### src/rtl/irq_dispatch12_pkg.sv
// Shared definitions for the 12-line interrupt dispatcher.
//   NUM_IRQ : number of request lines
//   ID_W    : width of an encoded line index
//   state_t : dispatcher FSM states
package irq_dispatch12_pkg;
    localparam int NUM_IRQ = 12;
    localparam int ID_W    = 4;

    typedef enum logic {
        ST_IDLE    = 1'b0,
        ST_PRESENT = 1'b1
    } state_t;
endpackage

### src/rtl/irq_dispatch12_prio_enc12.sv
// Combinational fixed-priority encoder: bit 0 of eligible has the highest
// priority, bit 11 the lowest.
//   eligible : pending & ~mask request vector
//   idx      : index of the lowest-numbered set bit (0 when none set)
//   any      : at least one eligible bit set
module prio_enc12
    import irq_dispatch12_pkg::*;
(
    input  logic [0:NUM_IRQ-1] eligible,
    output logic [ID_W-1:0]    idx,
    output logic               any
);

    // Scan from the lowest priority upward so the last hit is the winner.
    always_comb begin
        idx = '0;
        any = 1'b0;
        for (int i = NUM_IRQ - 1; i >= 0; i--) begin
            if (eligible[i]) begin
                idx = ID_W'(i);
                any = 1'b1;
            end
        end
    end

endmodule

### src/rtl/irq_dispatch12.sv
// Edge-triggered interrupt dispatcher with 12 prioritized request lines.
// Rising edges latch into pending; the highest-priority unmasked pending line
// is presented as a vector and held until acknowledged. A second edge on a
// line that is still pending sets its sticky overrun flag.
//   clk       : clock, rising-edge active
//   rst_n     : asynchronous active-low reset
//   irq_in    : request lines, bit 0 highest priority
//   mask      : 1 = line held back from dispatch (still latched)
//   vec_ack   : consumer accepts the presented vector
//   clr_ovr   : pulse clearing all overrun flags
//   vec_valid : a vector is presented
//   vec_id    : index of the presented line
//   pending   : latched, not-yet-serviced requests
//   ovr       : sticky overrun flags
module irq_dispatch12
    import irq_dispatch12_pkg::*;
(
    input  logic               clk,
    input  logic               rst_n,
    input  logic [0:NUM_IRQ-1] irq_in,
    input  logic [0:NUM_IRQ-1] mask,
    input  logic               vec_ack,
    input  logic               clr_ovr,
    output logic               vec_valid,
    output logic [ID_W-1:0]    vec_id,
    output logic [0:NUM_IRQ-1] pending,
    output logic [0:NUM_IRQ-1] ovr
);

    state_t             state_reg;
    logic [0:NUM_IRQ-1] irq_prev_reg;
    logic [0:NUM_IRQ-1] rise;
    logic [0:NUM_IRQ-1] eligible;
    logic [0:NUM_IRQ-1] pending_next;
    logic [0:NUM_IRQ-1] ovr_next;
    logic [ID_W-1:0]    sel_idx;
    logic               sel_any;
    logic               ack_fire;

    // Acknowledge only means something while a vector is presented.
    assign ack_fire = (state_reg == ST_PRESENT) && vec_ack;
    assign eligible = pending & ~mask;

    prio_enc12 u_prio_enc12 (
        .eligible (eligible),
        .idx      (sel_idx),
        .any      (sel_any)
    );

    for (genvar gi = 0; gi < NUM_IRQ; gi++) begin : g_line
        logic ack_this;
        assign ack_this = ack_fire && (vec_id == ID_W'(gi));
        assign rise[gi] = irq_in[gi] & ~irq_prev_reg[gi];
        // A fresh edge beats the acknowledge clearing the same line.
        assign pending_next[gi] = rise[gi] | (pending[gi] & ~ack_this);
        // An edge coincident with its own acknowledge is a new request, not an
        // overrun. A set event beats clr_ovr for its bit.
        assign ovr_next[gi] = (rise[gi] & pending[gi] & ~ack_this)
                            | (ovr[gi] & ~clr_ovr);
    end

    always_ff @(posedge clk or negedge rst_n) begin
        if (!rst_n) begin
            irq_prev_reg <= '0;
            pending      <= '0;
            ovr          <= '0;
            vec_valid    <= 1'b0;
            vec_id       <= '0;
            state_reg    <= ST_IDLE;
        end else begin
            irq_prev_reg <= irq_in;
            pending      <= pending_next;
            ovr          <= ovr_next;
            case (state_reg)
                ST_IDLE: begin
                    if (sel_any) begin
                        vec_id    <= sel_idx;
                        vec_valid <= 1'b1;
                        state_reg <= ST_PRESENT;
                    end
                end
                ST_PRESENT: begin
                    // Returning to IDLE forces at least one cycle with
                    // vec_valid low before the next vector.
                    if (vec_ack) begin
                        vec_valid <= 1'b0;
                        state_reg <= ST_IDLE;
                    end
                end
                default: begin
                    vec_valid <= 1'b0;
                    state_reg <= ST_IDLE;
                end
            endcase
        end
    end

endmodule

### config.mk
export PLATFORM = ihp-sg13g2
export DESIGN_NAME = irq_dispatch12
export DESIGN_NICKNAME = d
export VERILOG_FILES = /design/src/rtl/irq_dispatch12_pkg.sv /design/src/rtl/irq_dispatch12_prio_enc12.sv /design/src/rtl/irq_dispatch12.sv
export SDC_FILE = /design/constraint.sdc
export NUM_CORES = 1
export LEC_CHECK = 0
export BUFFER_PORTS_ARGS = -buffer_cell sg13g2_buf_2
export CAP_MARGIN = 5
export CORE_MARGIN = 20
export CORE_UTILIZATION = 51
export DETAILED_ROUTE_END_ITERATION = 16
export PLACE_DENSITY_LB_ADDON = 0.2
export SLEW_MARGIN = 20
export SYNTH_ARGS = -nofsm -noshare
export SYNTH_HDL_FRONTEND = slang
export SYNTH_SLANG_ARGS = --single-unit
### constraint.sdc
create_clock -name clk -period 1.15 [get_ports clk]
set_input_delay 0.23 -clock clk [delete_from_list [all_inputs] [get_ports clk]]
set_output_delay 0.23 -clock clk [all_outputs]
set_load 0.03 [all_outputs]
==> impl_metrics.tcl, run 1 <==
set metrics [dict create \
    status "finished, final reports clean" \
    syn_avg_cell_area_um2 19.5 \
    power_density_nw_per_um2 848 \
    ant_nets 0 \
    synthFlopType "dfrbpq_1" \
    postCtsSetupBuffers 0 \
    antenna_found_initial 0 \
    die_y_um 119 \
    port_buffers 56 \
    end_kind "flop" \
    dp.final_hpwl_mm 5.45 \
    ir_drop_mv 19.9 \
    fmax_mhz 974 \
    syn_area_um2 3160 \
    critPathMaxStageDelay_ns 0.22 \
    switching_share_pct 21.8 \
    grt_usage_pct 6.71 \
    fp-row-count 20 \
    crit_buf_inv 0 \
    rr_worst_depth 5 \
    hold_path.class "input pin to flop" \
    fillCellCount 303 \
    ys_types 21 \
    finalSetupTns_ns 0 \
    ys_warn_count 1 \
    layout.nets 268 \
    r2r_start "state_reg$_DFF_PN0_" \
    worstMarginPinSlew_ns 0.217 \
    cts_sinks 42 \
    drv_fanout 0 \
    seq_power_share_pct 65.4 \
    p_comb_share_pct 15.7 \
    path_depth 5 \
    gp_congestion 0.524 \
    wirelength_mm 6.61 \
    dr.pass1.iters 4 \
    r2r-end "ovr[1]$_DFF_PN0_" \
    drc 0 \
    max_cap_violations 0 \
    grt-busiest-layer "Metal2" \
    clk_latency_ns 0.23 \
    p_leak_nw 147 \
    path_max_fanout 4 \
    root_buffer "buf_4" \
    worstSetupPathType "flop to flop" \
    pwr-share-clk_pct 18.9 \
    postSynthCellCount 162 \
    cts_buffers 9 \
    syn_to_final_growth_pct 23.9 \
    crit_start "state_reg$_DFF_PN0_" \
    n_antenna_cell 0 \
    die_w_um 119 \
    cp_slowest_cell "dfrbpq_1" \
    grt.metal4_usage_pct 0 \
    power.switching_mw 0.726 \
    core-area_um2 5910 \
    grt_pass1_wl_mm 10.1 \
    cts_tree "done" \
    rsz0062_at_grt "no" \
    setup_viol 0 \
    crit_end "ovr[1]$_DFF_PN0_" \
    fin_crit_sh_pct 89.3 \
    finalHoldViolCount 0 \
    path_cells "and2_1 -> nor2b_1 -> nand2_1 -> o21ai_1 -> o21ai_1" \
    dieArea_um2 14100 \
    start_util_pct 53.5 \
    drt_iter0_markers 52 \
    crit_family "simple AND/OR/NAND/NOR gates" \
    clockBufferDepth 2 \
    io_pins 57 \
    crit_path_frequent_cell "o21ai_1" \
    htreeDepth 3 \
    synth_nets 190 \
    grt_max_degree 9 \
    relSlewSlack_pct 91.4 \
    start_kind "flop" \
    viasPerCell 5.86 \
    cts_resized 0 \
    clk_pin_slew_ns 0.05 \
    n_tap_cell 0 \
    gr-usage-metal3_pct 9.82 \
    fin_crit_ns 1.03 \
    required_ns 1.25 \
    grt_util_metal2_pct 18.1 \
    drive_above_1_share_pct 30.3 \
    finClkSkew_ns 0.00368 \
    post_drt_wl_per_cell_um 27.1 \
    drv_slew 0 \
    synth_seq_cells 42 \
    dr_total_vias 1431 \
    grt_overflow_total 0 \
    cp.arrival_ns 1.13 \
    postCtsHoldBufs 0 \
    power_mw 3.32 \
    r2r_setup_slack_ns 0.12 \
    grt_pass1_vias 1519 \
    yosysSeqAreaShare_pct 65.0 \
    p_int_mw 2.60 \
]
[stage by stage]
stage          util (%)  setup WS [ns]  instance area [um2]  hold slack, ns  cells
2_1_floorplan         -          0.215                 3160           0.262    162
3_3_place_gp       63.5         0.0977                 3760           0.278    229
3_5_place_dp       63.5         0.0878                 3760           0.282    229
4_1_cts            66.3          0.118                 3920          0.0901    244
5_1_grt            66.3         0.0345                 3920          0.0717    244
6_report           66.3          0.123                 3920          0.0955    244
[layout make-up]
class	count	area (um2)	share of cell area, %
clock inverters	6	32.7	0.833
multi-input cells	113	1070	27.2
clock buffers	9	131	3.33
repair buffers	68	599	15.3
flip-flops and latches	42	2060	52.5
inverters	6	32.7	0.833
[power groups by stage]
stage	logic, mW	clock network, mW	registers [mW]
2_1_floorplan	0.177	0	2.31
3_3_place_gp	0.516	0	2.19
3_5_place_dp	0.526	0	2.20
4_1_cts	0.529	0.644	2.18
5_1_grt	0.568	0.704	2.19
6_report	0.522	0.627	2.18
[cell usage in the layout, fill, tap and decap left out, types with 2 or more instances in the layout]
cell type,synthesis,layout
buf_2,0,58
dfrbpq_1,42,42
nand2b_1,34,34
o21ai_1,27,27
nand2_1,19,19
inv_1,6,12
buf_1,1,10
buf_4,0,9
nor2b_1,4,4
nand2b_2,4,4
a22oi_1,4,4
and2_1,3,3
nand4_1,3,3
a21oi_1,3,3
nand3_1,2,2
a221oi_1,2,2
mux2_1,2,2
[layer usage]
layer / wire (um) / vias to the layer above / part of all wire, %
Metal1: - / 742 / -
Metal2: 3570 / 636 / 54
Metal3: 2740 / 53 / 41
Metal4: 311 / 0 / 4.7
Metal5: 0 / - / 0
[cell usage after synthesis (all sizes together), types with 2 or more instances]
cell    number  area [um2]
o21ai       27         245
nor2         2        18.1
nand2       19         138
a221oi       2        29.0
a21oi        3        27.2
nand2b      38         367
inv          6        32.7
dfrbpq      42        2060
and2         3        27.2
nand3        2        18.1
nand4        3        32.7
mux2         2        36.3
nor2b        4        36.3
or2          2        20.0
a22oi        4        43.4
[how the worst min path moves through the flow]
stage	startpoint	to	slack (ns)	cells past startpoint
floorplan	irq_in[0]	irq_prev_reg[0]$_DFF_PN0_	0.26	0
global placement	ovr[2]$_DFF_PN0_	ovr[2]$_DFF_PN0_	0.28	2
detailed placement	ovr[6]$_DFF_PN0_	ovr[6]$_DFF_PN0_	0.28	2
CTS	irq_in[8]	irq_prev_reg[8]$_DFF_PN0_	0.09	1
global route	irq_in[0]	irq_prev_reg[0]$_DFF_PN0_	0.07	1
finish	irq_in[2]	irq_prev_reg[2]$_DFF_PN0_	0.1	1
[kinds of logic (layout without fill, tap and decap cells)]
| family | count (synthesis) | count (layout) | synth area share (%) |
|---|---|---|---|
| AND/OR/NAND/NOR | 75 | 75 | 21.7 |
| buffers and inverters | 7 | 89 | 1.26 |
| AO/OA/AOI/OAI | 36 | 36 | 10.9 |
| multiplexers | 2 | 2 | 1.15 |
| flip-flops | 42 | 42 | 65.0 |
Note: power is estimated with default switching activity, not from simulation.
==> run 2, diff against run 1 <==
--- a/config.mk
+++ b/config.mk
@@ -10,6 +10,8 @@
 export CORE_MARGIN = 20
 export CORE_UTILIZATION = 51
 export DETAILED_ROUTE_END_ITERATION = 16
+export HOLD_SLACK_MARGIN = 0.05
+export MAX_ROUTING_LAYER = Metal4
 export PLACE_DENSITY_LB_ADDON = 0.2
 export SLEW_MARGIN = 20
 export SYNTH_ARGS = -nofsm -noshare
==> impl_metrics.tcl, run 2 (synthesis gave the netlist of run 1 again) <==
set metrics [dict create \
    status "finished, final reports clean" \
    drv_slew 0 \
    cts_sinks 42 \
    fmax_mhz 971 \
    cts_resized 0 \
    crit_buf_inv 0 \
    cts_buffers 9 \
    start_util_pct 53.5 \
    path_max_fanout 4 \
    power_mw 3.33 \
    grt_pass1_vias 1518 \
    start_kind "flop" \
    hold_path.class "input pin to flop" \
    viasPerCell 5.87 \
    crit_path_frequent_cell "o21ai_1" \
    core-area_um2 5910 \
    max_cap_violations 0 \
    power_density_nw_per_um2 849 \
    drc 0 \
    setup_viol 0 \
    grt_usage_pct 9.38 \
    syn_to_final_growth_pct 23.9 \
    dr.pass1.iters 4 \
    cp_slowest_cell "dfrbpq_1" \
    postCtsHoldBufs 0 \
    post_drt_wl_per_cell_um 27.1 \
    grt_max_degree 9 \
    wl_metal4_um 287 \
    worstSetupPathType "flop to flop" \
    critPathMaxStageDelay_ns 0.23 \
    fin_ws_ns 0.120 \
    fin_area_um2 3920 \
    fp-row-count 20 \
    gp_congestion 0.651 \
    dp.final_hpwl_mm 5.45 \
    htreeDepth 3 \
    ir_drop_mv 19.8 \
    root_buffer "buf_4" \
    layout_commonest_cell "buf_2" \
    place_ws_ns 0.0878 \
    finClkSkew_ns 0.00544 \
    drv_fanout 0 \
    ant_nets 0 \
    die_w_um 119 \
    fin_crit_ns 1.03 \
    antenna_found_initial 0 \
    n_tap_cell 0 \
    grt_overflow_total 0 \
    drt_iter0_markers 59 \
    path_cells "and2_1 -> nor2b_1 -> nand2_1 -> o21ai_1 -> o21ai_1" \
    required_ns 1.25 \
    finalSetupTns_ns 0 \
    regArea_um2 2060 \
    postCtsSetupBuffers 0 \
    dr_total_vias 1433 \
    drt-metal2-wl_mm 3.63 \
    cp.arrival_ns 1.13 \
    end_kind "flop" \
    fin_crit_sh_pct 89.6 \
    cts_tree "done" \
    io_pins 57 \
    clk_latency_ns 0.23 \
    finalHoldViolCount 0 \
    wl_metal3_mm 2.69 \
    crit_family "simple AND/OR/NAND/NOR gates" \
    worstMarginPinSlew_ns 0.218 \
    die_y_um 119 \
    drive_above_1_share_pct 30.3 \
    dieArea_um2 14100 \
    rsz0062_at_grt "no" \
    layout_common_cells "buf_2 (58), dfrbpq_1 (42), nand2b_1 (34)" \
    port_buffers 56 \
    n_antenna_cell 0 \
    clk_pin_slew_ns 0.05 \
    clockBufferDepth 2 \
    layout.nets 268 \
    fillCellCount 303 \
    placed_area_um2 3760 \
    p_leak_nw 147 \
    wirelength_mm 6.60 \
    top_layer_used "Metal4" \
    relSlewSlack_pct 91.3 \
    grt_pass1_wl_mm 10.1 \
    multi_input_area_um2 1070 \
]
## run 2: final cells by class
| type | count | area share [%] |
|---|---|---|
| Clock buffer | 9 | 3.33 |
| Clock inverter | 6 | 0.833 |
| Inverter | 6 | 0.833 |
| Multi-Input combinational cell | 113 | 27.2 |
| Sequential cell | 42 | 52.5 |
| Timing Repair Buffer | 68 | 15.3 |
## run 2: layer usage
metal	global-route usage [%]	up-vias
Metal1	-	742
Metal2	18.2	647
Metal3	9.82	44
Metal4	0	0
Metal5	-	-
## run 2: worst paths after layout
path | start | endpoint | slack (ns) | cells past startpoint
worst max-delay path | state_reg$_DFF_PN0_ | ovr[1]$_DFF_PN0_ | 0.12 | 5
worst min-delay path | irq_in[2] | irq_prev_reg[2]$_DFF_PN0_ | 0.1 | 1
worst max register to register | state_reg$_DFF_PN0_ | ovr[1]$_DFF_PN0_ | 0.12 | 5
worst min register to register | ovr[6]$_DFF_PN0_ | ovr[6]$_DFF_PN0_ | 0.29 | 2
max in group asynchronous | rst_n | pending[2]$_DFF_PN0_ | 0.57 | 3
min in group asynchronous | rst_n | irq_prev_reg[5]$_DFF_PN0_ | 0.24 | 1
## run 2: metrics by stage
| stage | std cells | hold WS [ns] | utilization [%] |
|---|---|---|---|
| after detailed placement | 229 | 0.282 | 63.5 |
| final | 244 | 0.0989 | 66.3 |
| after global placement | 229 | 0.278 | 63.5 |
| after CTS | 244 | 0.0901 | 66.3 |
| after global routing | 244 | 0.0713 | 66.3 |
| after floorplan | 162 | 0.262 | - |
## run 2: power by group
part           switching [mW]  internal, mW
Clock                   0.326         0.303
Combinational           0.327         0.196
Sequential             0.0755          2.10
Total                   0.728          2.60
